$ cat config.mk
export PLATFORM = asap7
export DESIGN_NAME = hog_cell_histogram_flat
export DESIGN_NICKNAME = d
export VERILOG_FILES = /design/src/rtl/hog_pkg.sv /design/src/rtl/hog_cell_histogram_if.sv /design/src/rtl/hog_hist_bank.sv /design/src/rtl/hog_cell_histogram.sv /design/src/flat_wrapper.sv
export SDC_FILE = /design/constraint.sdc
export NUM_CORES = 2
export LEC_CHECK = 0
export BUFFER_PORTS_ARGS = -buffer_cell BUFx4_ASAP7_75t_R
export CORE_MARGIN = 1
export CORE_UTILIZATION = 35
export CORNER = WC
export DETAILED_ROUTE_END_ITERATION = 6
export PLACE_DENSITY = 0.52
export SETUP_SLACK_MARGIN = 20.0
export SYNTH_ARGS = -nofsm -noshare
export SYNTH_HDL_FRONTEND = slang
export SYNTH_HIERARCHICAL = 1
export SYNTH_MINIMUM_KEEP_SIZE = 0
export SYNTH_SLANG_ARGS = --single-unit
$ cat constraint.sdc
# times in ps, capacitances in fF
create_clock -name aclk -period 7000 [get_ports aclk]
set_clock_uncertainty 5 [all_clocks]
set_input_delay 1400 -clock aclk [delete_from_list [all_inputs] [get_ports aclk]]
set_output_delay 1400 -clock aclk [all_outputs]
set_load 5 [all_outputs]
$ cat src/rtl/hog_pkg.sv
// rtl/hog_pkg.sv - shared constants and width rules for the HOG cell histogram
//
// Purpose: bin-count constants, the default cell size, the drain FSM state
// type and the accumulator width rule shared by the histogram files.
// Ports: none (package).
package hog_pkg;

    localparam int NUM_BINS            = 18;
    localparam int BIN_IDX_W           = 5;
    localparam int CELL_PIXELS_DEFAULT = 64;

    // Sized bin constants so index comparisons stay width-matched.
    localparam logic [BIN_IDX_W-1:0] BIN_LIMIT = BIN_IDX_W'(NUM_BINS);
    localparam logic [BIN_IDX_W-1:0] BIN_LAST  = BIN_IDX_W'(NUM_BINS - 1);

    typedef enum logic {
        ST_IDLE  = 1'b0,
        ST_DRAIN = 1'b1
    } drain_state_t;

    // An accumulator that never saturates needs room for CELL_PIXELS full-scale
    // magnitudes; narrower accumulators are legal and saturate.
    function automatic int acc_width_for(input int mag_w, input int cell_px);
        return mag_w + $clog2(cell_px);
    endfunction

endpackage

$ cat src/rtl/hog_cell_histogram_if.sv
// rtl/hog_cell_histogram_if.sv - pixel input and histogram output stream bundle
//
// Purpose: groups the per-pixel bin/magnitude input and the bin-by-bin
// histogram output handshake.
// master: the histogram producer (consumes pixels, drives hist_* beats).
// slave : the surrounding logic (drives pixels and hist_ready).
interface hog_cell_histogram_if import hog_pkg::*; #(
    parameter int MAG_WIDTH = 16,
    parameter int ACC_WIDTH = 22
);
    logic [BIN_IDX_W-1:0] bin_num;
    logic [MAG_WIDTH-1:0] magnitude;
    logic                 bin_num_valid;
    logic [ACC_WIDTH-1:0] hist_data;
    logic [BIN_IDX_W-1:0] hist_idx;
    logic                 hist_valid;
    logic                 hist_last;
    logic                 hist_ready;

    modport master (
        input  bin_num, magnitude, bin_num_valid, hist_ready,
        output hist_data, hist_idx, hist_valid, hist_last
    );

    modport slave (
        output bin_num, magnitude, bin_num_valid, hist_ready,
        input  hist_data, hist_idx, hist_valid, hist_last
    );
endinterface

$ cat src/rtl/hog_hist_bank.sv
// rtl/hog_hist_bank.sv - one NUM_BINS-entry saturating accumulator bank
//
// Purpose: holds one cell histogram.
// Ports: clk, rst (async, active-high)
//        i_add_en/i_add_idx/i_add_mag : saturating read-modify-write add
//        i_rd_idx/o_rd_data          : combinational read port
//        i_clr_en                    : zero the entry at i_rd_idx
module hog_hist_bank import hog_pkg::*; #(
    parameter int MAG_WIDTH = 16,
    parameter int ACC_WIDTH = 22
) (
    input  logic                 clk,
    input  logic                 rst,
    input  logic                 i_add_en,
    input  logic [BIN_IDX_W-1:0] i_add_idx,
    input  logic [MAG_WIDTH-1:0] i_add_mag,
    input  logic [BIN_IDX_W-1:0] i_rd_idx,
    output logic [ACC_WIDTH-1:0] o_rd_data,
    input  logic                 i_clr_en
);

    logic [ACC_WIDTH-1:0] r_acc [NUM_BINS];
    logic [ACC_WIDTH-1:0] w_add_cur;
    logic [ACC_WIDTH:0]   w_sum;
    logic [ACC_WIDTH-1:0] w_sat;

    always_comb begin
        w_add_cur = (i_add_idx < BIN_LIMIT) ? r_acc[i_add_idx] : '0;
        w_sum     = {1'b0, w_add_cur} + {{(ACC_WIDTH + 1 - MAG_WIDTH){1'b0}}, i_add_mag};
        // The carry out of the extended sum means the true total no longer fits.
        w_sat     = w_sum[ACC_WIDTH] ? {ACC_WIDTH{1'b1}} : w_sum[ACC_WIDTH-1:0];
        o_rd_data = (i_rd_idx < BIN_LIMIT) ? r_acc[i_rd_idx] : '0;
    end

    // Adds target the write bank and clears target the drain bank, so both never
    // hit one bank together; add is given priority anyway.
    always_ff @(posedge clk or posedge rst) begin
        if (rst) begin
            for (int i = 0; i < NUM_BINS; i++) begin
                r_acc[i] <= '0;
            end
        end else begin
            for (int i = 0; i < NUM_BINS; i++) begin
                if (i_add_en && (i_add_idx == BIN_IDX_W'(i))) begin
                    r_acc[i] <= w_sat;
                end else if (i_clr_en && (i_rd_idx == BIN_IDX_W'(i))) begin
                    r_acc[i] <= '0;
                end
            end
        end
    end

endmodule

$ cat src/rtl/hog_cell_histogram.sv
// rtl/hog_cell_histogram.sv - ping-pong per-cell orientation histogram with stream drain
//
// Purpose: accumulates pixel magnitudes into an 18-bin histogram per cell of
// CELL_PIXELS pixels and drains finished histograms one bin per beat.
// Ports: aclk, areset (async, active-high)
//        hist_if (master): bin_num/magnitude/bin_num_valid in,
//                          hist_data/hist_idx/hist_valid/hist_last out, hist_ready in
//        err_clr   : clears the sticky error flags
//        cell_done : one-cycle pulse after a cell's last pixel is accepted
//        bin_err   : sticky, out-of-range bin seen
//        overrun   : sticky, pixel dropped because both banks were busy
module hog_cell_histogram import hog_pkg::*; #(
    parameter int MAG_WIDTH   = 16,
    parameter int ACC_WIDTH   = 22,
    parameter int CELL_PIXELS = CELL_PIXELS_DEFAULT
) (
    input  logic                 aclk,
    input  logic                 areset,
    hog_cell_histogram_if.master hist_if,
    input  logic                 err_clr,
    output logic                 cell_done,
    output logic                 bin_err,
    output logic                 overrun
);

    localparam int              PIX_W    = $clog2(CELL_PIXELS);
    localparam logic [PIX_W-1:0] PIX_LAST = PIX_W'(CELL_PIXELS - 1);

    drain_state_t          r_state;
    drain_state_t          w_state_nxt;
    logic [BIN_IDX_W-1:0]  r_idx;
    logic [BIN_IDX_W-1:0]  w_idx_nxt;
    logic [PIX_W-1:0]      r_pix_cnt;
    logic                  r_wr_bank;
    logic                  r_rd_bank;
    logic                  r_pending;
    logic                  r_cell_done;
    logic                  r_bin_err;
    logic                  r_overrun;

    logic                  w_bin_ok;
    logic                  w_accept;
    logic                  w_last_pix;
    logic                  w_hs;
    logic                  w_drain_done;
    logic                  w_swap;
    logic                  w_hist_valid;
    logic                  w_hist_last;
    logic [ACC_WIDTH-1:0]  w_hist_data;
    logic [ACC_WIDTH-1:0]  w_rd_data [2];

    assign w_bin_ok     = (hist_if.bin_num < BIN_LIMIT);
    assign w_accept     = hist_if.bin_num_valid && !r_pending;
    assign w_last_pix   = w_accept && (r_pix_cnt == PIX_LAST);
    assign w_hs         = (r_state == ST_DRAIN) && hist_if.hist_ready;
    assign w_drain_done = w_hs && (r_idx == BIN_LAST);
    // A finished cell (just now, or parked in pending) moves to the drain side as
    // soon as the drain side is free, including the edge its last beat leaves.
    assign w_swap       = (w_last_pix || r_pending) && ((r_state == ST_IDLE) || w_drain_done);

    for (genvar b = 0; b < 2; b++) begin : g_bank
        hog_hist_bank #(
            .MAG_WIDTH (MAG_WIDTH),
            .ACC_WIDTH (ACC_WIDTH)
        ) u_bank (
            .clk       (aclk),
            .rst       (areset),
            .i_add_en  (w_accept && w_bin_ok && (r_wr_bank == 1'(b))),
            .i_add_idx (hist_if.bin_num),
            .i_add_mag (hist_if.magnitude),
            .i_rd_idx  (r_idx),
            .o_rd_data (w_rd_data[b]),
            .i_clr_en  (w_hs && (r_rd_bank == 1'(b)))
        );
    end

    always_ff @(posedge aclk or posedge areset) begin
        if (areset) begin
            r_state <= ST_IDLE;
            r_idx   <= '0;
        end else begin
            r_state <= w_state_nxt;
            r_idx   <= w_idx_nxt;
        end
    end

    always_comb begin
        w_state_nxt  = r_state;
        w_idx_nxt    = r_idx;
        w_hist_valid = 1'b0;
        w_hist_last  = 1'b0;
        w_hist_data  = '0;
        case (r_state)
            ST_IDLE: begin
                if (w_swap) begin
                    w_state_nxt = ST_DRAIN;
                    w_idx_nxt   = '0;
                end
            end
            ST_DRAIN: begin
                w_hist_valid = 1'b1;
                w_hist_data  = w_rd_data[r_rd_bank];
                w_hist_last  = (r_idx == BIN_LAST);
                if (w_hs) begin
                    if (r_idx == BIN_LAST) begin
                        w_idx_nxt   = '0;
                        w_state_nxt = w_swap ? ST_DRAIN : ST_IDLE;
                    end else begin
                        w_idx_nxt = r_idx + 1'b1;
                    end
                end
            end
            default: begin
                w_state_nxt = ST_IDLE;
                w_idx_nxt   = '0;
            end
        endcase
    end

    always_ff @(posedge aclk or posedge areset) begin
        if (areset) begin
            r_pix_cnt   <= '0;
            r_wr_bank   <= 1'b0;
            r_rd_bank   <= 1'b0;
            r_pending   <= 1'b0;
            r_cell_done <= 1'b0;
            r_bin_err   <= 1'b0;
            r_overrun   <= 1'b0;
        end else begin
            if (w_accept) begin
                r_pix_cnt <= w_last_pix ? '0 : r_pix_cnt + 1'b1;
            end
            if (w_swap) begin
                r_rd_bank <= r_wr_bank;
                r_wr_bank <= ~r_wr_bank;
                r_pending <= 1'b0;
            end else if (w_last_pix) begin
                r_pending <= 1'b1;
            end
            r_cell_done <= w_last_pix;
            if (w_accept && !w_bin_ok) begin
                r_bin_err <= 1'b1;
            end else if (err_clr) begin
                r_bin_err <= 1'b0;
            end
            if (hist_if.bin_num_valid && r_pending) begin
                r_overrun <= 1'b1;
            end else if (err_clr) begin
                r_overrun <= 1'b0;
            end
        end
    end

    assign hist_if.hist_valid = w_hist_valid;
    assign hist_if.hist_last  = w_hist_last;
    assign hist_if.hist_data  = w_hist_data;
    assign hist_if.hist_idx   = r_idx;
    assign cell_done          = r_cell_done;
    assign bin_err            = r_bin_err;
    assign overrun            = r_overrun;

endmodule
$ cat src/flat_wrapper.sv
// flat-port wrapper written by rule: the top's interface ports become plain ports
module hog_cell_histogram_flat import hog_pkg::*;
#(
    parameter int MAG_WIDTH   = 16,
    parameter int ACC_WIDTH   = 22,
    parameter int CELL_PIXELS = CELL_PIXELS_DEFAULT
)
  (aclk, areset, err_clr, cell_done, bin_err, overrun, hist_if_bin_num, hist_if_magnitude, hist_if_bin_num_valid, hist_if_hist_ready, hist_if_hist_data, hist_if_hist_idx, hist_if_hist_valid, hist_if_hist_last);
  hog_cell_histogram_if #(.MAG_WIDTH(MAG_WIDTH), .ACC_WIDTH(ACC_WIDTH)) hist_if_i ();
  input  logic aclk;
  input  logic areset;
  input  logic err_clr;
  output logic cell_done;
  output logic bin_err;
  output logic overrun;
  input wire logic [$bits(hist_if_i.bin_num)-1:0] hist_if_bin_num;
  input wire logic [$bits(hist_if_i.magnitude)-1:0] hist_if_magnitude;
  input wire logic [$bits(hist_if_i.bin_num_valid)-1:0] hist_if_bin_num_valid;
  input wire logic [$bits(hist_if_i.hist_ready)-1:0] hist_if_hist_ready;
  output wire logic [$bits(hist_if_i.hist_data)-1:0] hist_if_hist_data;
  output wire logic [$bits(hist_if_i.hist_idx)-1:0] hist_if_hist_idx;
  output wire logic [$bits(hist_if_i.hist_valid)-1:0] hist_if_hist_valid;
  output wire logic [$bits(hist_if_i.hist_last)-1:0] hist_if_hist_last;
  assign hist_if_i.bin_num = hist_if_bin_num;
  assign hist_if_i.magnitude = hist_if_magnitude;
  assign hist_if_i.bin_num_valid = hist_if_bin_num_valid;
  assign hist_if_i.hist_ready = hist_if_hist_ready;
  assign hist_if_hist_data = hist_if_i.hist_data;
  assign hist_if_hist_idx = hist_if_i.hist_idx;
  assign hist_if_hist_valid = hist_if_i.hist_valid;
  assign hist_if_hist_last = hist_if_i.hist_last;
  hog_cell_histogram #(.MAG_WIDTH(MAG_WIDTH), .ACC_WIDTH(ACC_WIDTH), .CELL_PIXELS(CELL_PIXELS)) u_core (.aclk(aclk), .areset(areset), .hist_if(hist_if_i), .err_clr(err_clr), .cell_done(cell_done), .bin_err(bin_err), .overrun(overrun));
endmodule
# After elaboration in Yosys (flattened, before gate mapping)
# Cells that the tools add are included.
dict set report totals {
  regBits 810
  inputBits 26
  out_inout_bits 32
  word_cells 337
}
dict set report classes {
  n_addsub 4
  n_lt_le_gt_ge 5
  n_eq_ne 37
  mux 110
  bitwise 6
  n_reduce_logical 130
}
# cell n
set ops {}
lappend ops {{$mux 22} 90}
lappend ops {{$bmux 22 s5} 4}
lappend ops {{$logic_and 1x1->1} 84}
lappend ops {{$eq 5x4->1 const B} 16}
lappend ops {{$reduce_bool 2->1} 39}
lappend ops {{$add 22x16->23} 2}
lappend ops {{$eq 5x3->1 const B} 8}
lappend ops {{$eq 5x2->1 const B} 4}
lappend ops {{$eq 5x5->1 const B} 4}
lappend ops {{$mux 5} 3}
lappend ops {{$ge 6x6->1 const B} 2}
lappend ops {{$not 5->6} 2}
lappend ops {{$eq 5x1->1 const B} 2}
lappend ops {{$logic_not 5->1} 2}
lappend ops {{$lt 5x5->1 const B} 2}
lappend ops {{$mux 1} 10}
lappend ops {{$pmux 5 s2} 1}
lappend ops {{$add 6x1->6 const B} 1}
lappend ops {{$eq 6x6->1 const B} 1}
lappend ops {{$mux 6} 1}
lappend ops {{$add 5x1->5 const B} 1}
lappend ops {{$not 1->1} 3}
lappend ops {{$ge 2x2->1 const B} 1}
lappend ops {{$logic_not 1->1} 2}
lappend ops {{6 further kinds} 7}

# Logic depth before layout (Yosys ltp)
dict set report logic_depth {
  word_depth 9
  ltp_mapped 23
  mapped_depth_nobuf 18
}

# Modules after synthesis
# The synthesis kept the hierarchy.
# module instances cells_each area_per_inst_um2 seq_area_each_um2
set by_module_without_submodules {}
lappend by_module_without_submodules {{hog_hist_bank (u_core.g_bank[0].u_bank)} 1 3140 404.376 150.116}
lappend by_module_without_submodules {{hog_hist_bank (u_core.g_bank[1].u_bank)} 1 2937 393.937 150.116}
lappend by_module_without_submodules {hog_cell_histogram 1 165 20.193 6.823}

# Worst setup path after synthesis
# No wires, ideal clock.
dict set report synth_timing {
  kind {input to register}
  start {input hist_if_bin_num[1]}
  end {register u_core/g_bank[1].u_bank/r_acc[326] (netlist name)}
  setup_ps 33.3
  t_arrival_ps 2286.6
  required_time_ps 6961.7
  setup_slack_ps 4675.1
  path_stages 21
  path_buffers 4
  cell_sequence {INVx1 -> BUFx2 -> BUFx2 -> OA211x2 -> OA33x2 -> AO21x1 -> NAND2x1 -> INVx1 -> FAx1 -> INVx1 -> OR2x2 -> OA31x2 -> OA31x2 -> AO32x1 -> AO21x1 -> AO21x2 -> AND2x2 -> NAND3x1 -> BUFx2 -> AO32x1 -> BUFx2}
}
dict set report synth_between {
  elab_chain_len 8
  word_cells_on_any_way 14
  classes_between {1 x add/sub; 1 x order compare; 1 x eq/ne; 6 x mux; 1 x bitwise; 4 x reduce/logical}
}
# item line_no
set synth_lines {}
lappend synth_lines {{start: declaration} flat_wrapper.sv:16} ;# input wire logic [$bits(hist_if_i.bin_num)-1:0] hist_if_bin_num;
lappend synth_lines {{$not 5->6 (implied by the code)} hog_hist_bank.sv:28} ;# w_add_cur = (i_add_idx < BIN_LIMIT) ? r_acc[i_add_idx] : '0;
lappend synth_lines {{$bmux 22 s5} hog_hist_bank.sv:28}
lappend synth_lines {{$mux 22 (implied by the code) (2 in series)} hog_hist_bank.sv:28}
lappend synth_lines {{$mux 22} hog_hist_bank.sv:28}
lappend synth_lines {{$add 22x16->23} hog_hist_bank.sv:29} ;# w_sum = {1'b0, w_add_cur} + {{(ACC_WIDTH + 1 - MAG_WIDTH){1'b0}}, i_add_mag};
lappend synth_lines {{$mux 22} hog_hist_bank.sv:31} ;# w_sat = w_sum[ACC_WIDTH] ? {ACC_WIDTH{1'b1}} : w_sum[ACC_WIDTH-1:0];
lappend synth_lines {{$mux 22} hog_hist_bank.sv:44} ;# if (i_add_en && (i_add_idx == BIN_IDX_W'(i))) begin
lappend synth_lines {{end signal: indexed assignment} hog_hist_bank.sv:45} ;# r_acc[i] <= w_sat;
lappend synth_lines {{end: declaration} hog_hist_bank.sv:22} ;# logic [ACC_WIDTH-1:0] r_acc [NUM_BINS];
# Parallel ways exist; a longest one is shown, timed or not. The select of a mux whose other input is x is not followed.
# A chain may end at the register's enable or synchronous reset.

# Worst setup path after layout
dict set report layout_timing {
  start {input hist_if_bin_num[0]}
  end {register u_core/g_bank[0].u_bank/r_acc[157] (netlist name)}
}
dict set report layout_between {
  elab_chain_len 8
  word_cells_on_any_way 14
  classes_between {1 x add/sub; 1 x order compare; 1 x eq/ne; 6 x mux; 1 x bitwise; 4 x reduce/logical}
}
# item line_no
set layout_lines {}
lappend layout_lines {{$not 5->6 (implied by the code)} hog_hist_bank.sv:28}
lappend layout_lines {{$bmux 22 s5} hog_hist_bank.sv:28}
lappend layout_lines {{$mux 22 (implied by the code) (2 in series)} hog_hist_bank.sv:28}
lappend layout_lines {{$mux 22} hog_hist_bank.sv:28}
lappend layout_lines {{$add 22x16->23} hog_hist_bank.sv:29}
lappend layout_lines {{$mux 22} hog_hist_bank.sv:31}
lappend layout_lines {{$mux 22} hog_hist_bank.sv:44}
lappend layout_lines {{end signal: indexed assignment} hog_hist_bank.sv:45}
lappend layout_lines {{end: declaration} hog_hist_bank.sv:22}
# Parallel ways exist; a longest one is shown, timed or not. The select of a mux whose other input is x is not followed.

==> reports/metrics.yaml <==
cts:
  clock_latency_ps: 132
  cts_tree: "built"
  clk_pin_slew_ps: 20
  ctsHtreeMaxLevel: 2
  post_cts_resized: 0
  cts_setup_buffers: 0
  root_buffer: "BUFx16f"
  cts_made_buffers: 51
  ctsHoldBuffers: 0
  cts_max_path_buffers: 3
  clock_sinks: 810
placement:
  routabilityCongestion: 0.586
  io_buffers: 57
  post-place-ws_ps: 4125
  dp_hpwl_um: 16800
  place_inst: 6738
power_and_ir_drop:
  p_leak_uw: 7.94
  switching_power_uw: 205
  seqPwrFrac_pct: 30.9
  power_density_nw_per_um2: 625
  comb_power_share_pct: 48.5
  swShare_pct: 39.1
  peakVddDrop_mv: 0.341
  power.internal_uw: 311
  power_frac_clock_pct: 20.6
route:
  vias_per_cell: 9.35
  dr_total_vias: 63900
  drt-initial-drc-count: 1767
  dr.pass1.iters: 5
  avgRoutedWirePerCell_um: 3.88
  antenna_left: 0
  routed_wirelength_um: 26500
  drc: 0
global_route:
  gr-usage-all-layers_pct: 12.0
  grt_overflow_total: 0
  grt_pass1_wl_um: 36700
  grt_pass1_vias: 52600
  grt_max_degree: 87
yosys:
  synth_seq_cells: 810
  yosysUniqueCellTypes: 50
  yosysSeqAreaShare_pct: 37.5
  syn_inst: 6242
  synthFlopType: "DFFASRHQNx1"
  async_flop_share_pct: 100
  syn_avg_cell_area_sq_um: 0.131
  netlist_area_sq_um: 819
  yosysWarnings: 35
timing:
  fin_crit_ps: 2774
  slew_headroom_pct: 6.36
  fin_crit_sh_pct: 39.6
  worst-slew-pin-transition_ps: 300
  hold_viol: 0
  rsz0062_at_grt: "no"
  fin_ws_ps: 4226
  setup_viol: 0
  drv_slew: 0
  setup_tns_ps: 0
  fmax_ghz: 0.360
floorplan:
  rows: 178
  dieArea_sq_um: 2540
  num_io_pins: 58
  die_w_um: 50.4
  fp.coreArea_sq_um: 2320
  die_h_um: 50.4
  start_util_pct: 35.2
final_layout:
  layout.nets: 6375
  final_cell_mix: "DFFASRHQNx1 (810), TIEHIx1 (810), NAND2x1 (736)"
  largest_register_ffs: 792
  n_antenna_cell: 0
  drive_gt1_share_pct: 23.0
  syn_to_final_growth_pct: 2.46
  finalNonFillerCells: 6828
  nFillCells: 11200
  top_register: "u_core/g_bank.u_bank/r_acc"
min_path:
  hp-class: "register to register"
critical_path:
  cp.required_ps: 7108
  crit_path_end_kind: "register"
  cp.arrival_ps: 2882
  worstSetupStartpointType: "primary input"
  cp_max_fo: 64
  worstSetupPathType: "primary input to register"
status:
  status: "complete, no violations"
job:
  max_cap_viol_count: 0
## path summary, 6_finish.rpt
path / cells after the start / to / slack [ps] / from
min in group asynchronous: 2 / u_core/g_bank[1].u_bank/r_acc[262] / 1320 / areset
worst min-delay path: 1 / u_core/bin_err / 78 / u_core/bin_err
worst min register to register: 1 / u_core/bin_err / 78 / u_core/bin_err
max in group asynchronous: 4 / u_core/g_bank[0].u_bank/r_acc[47] / 5267 / areset
worst max register to register: 19 / u_core/g_bank[1].u_bank/r_acc[176] / 5842 / u_core/g_bank[1].u_bank/r_acc[132]
worst max-delay path: 20 / u_core/g_bank[0].u_bank/r_acc[157] / 4226 / hist_if_bin_num[0]
## cells by family (layout without fill, tap and decap cells)
family | Yosys count | count (layout) | share of synthesized area [%]
flip-flops | 810 | 810 | 37.5
other | 3 | 810 | 0.0160
AND/OR/NAND/NOR | 1530 | 1530 | 16.8
XOR/XNOR | 52 | 52 | 1.02
buffers and inverters | 1678 | 1011 | 13.2
AO/OA/AOI/OAI | 2145 | 2145 | 31.0
adder cells (fa/ha/maj) | 24 | 24 | 0.403
## layer usage
| layer | wire length (um) | track usage [%] |
|---|---|---|
| M2 | 9530 | 27.7 |
| M3 | 13700 | 26.1 |
| M6 | 0 | 0 |
| M5 | 678 | 2.08 |
| M4 | 2620 | 2.23 |
| M7 | 2 | 0 |
## power groups by stage
stage,combinational [uW],clock (uW),sequential (uW)
2_1_floorplan,218,0,162
3_3_place_gp,250,0,164
3_5_place_dp,251,0,164
4_1_cts,252,108,162
5_1_grt,264,112,164
6_report,254,108,162
## critical path: stages
cell     delay (ps)
BUFx12           33
BUFx6f           91
BUFx5           136
BUFx5           134
BUFx5           118
NAND2x1          26
OA211x2          62
OR3x1            48
AO32x1           58
OR2x2            44
FAx1             56
INVx1            32
AO221x1          52
AO21x1           46
AND4x2           40
OA31x2           48
OA211x2          75
BUFx2            93
AO21x2           91
AO32x1           61
## final cells by class
cell class	instances	area (sq um)	share of cell area [%]
clock buffers	81	26.6	3.17
clock inverters	7	0.787	0.0939
inverters	698	31.1	3.71
multi-input cells	3751	404	48.1
flip-flops and latches	810	307	36.6
well taps	446	13.0	1.55
tie cells	810	35.4	4.22
repair buffers	225	21.2	2.52
## cells in the mapped netlist (24+ instances only)
master / instances / area (sq um)
BUFx2: 841 / 61.3
DFFASRHQNx1: 810 / 307
NAND2x1: 736 / 64.4
INVx1: 694 / 30.4
OA211x2: 669 / 78.0
AO32x1: 411 / 47.9
AO21x1: 386 / 33.8
OAI22x1: 362 / 52.8
OR3x1: 244 / 21.3
AND2x2: 154 / 13.5
NOR2x1: 139 / 12.2
AND3x1: 123 / 10.8
OA21x2: 113 / 11.5
BUFx3: 80 / 7.00
AO22x1: 49 / 6.43
OAI21x1: 46 / 5.37
OR2x2: 42 / 3.67
AOI21x1: 40 / 4.67
XOR2x2: 36 / 5.77
BUFx6f: 35 / 5.10
OA31x2: 24 / 5.25
## per-stage QoR
step	total power [uW]	hold WS [ps]	area [sq um]	util [%]
after floorplan	380	73.8	854	-
after global placement	413	78.6	811	34.9
after detailed placement	414	78.5	811	34.9
after CTS	522	79.2	838	36.1
after global routing	539	80.4	839	36.1
final	524	77.9	839	36.1
Note: power is estimated with default switching activity, not from simulation.
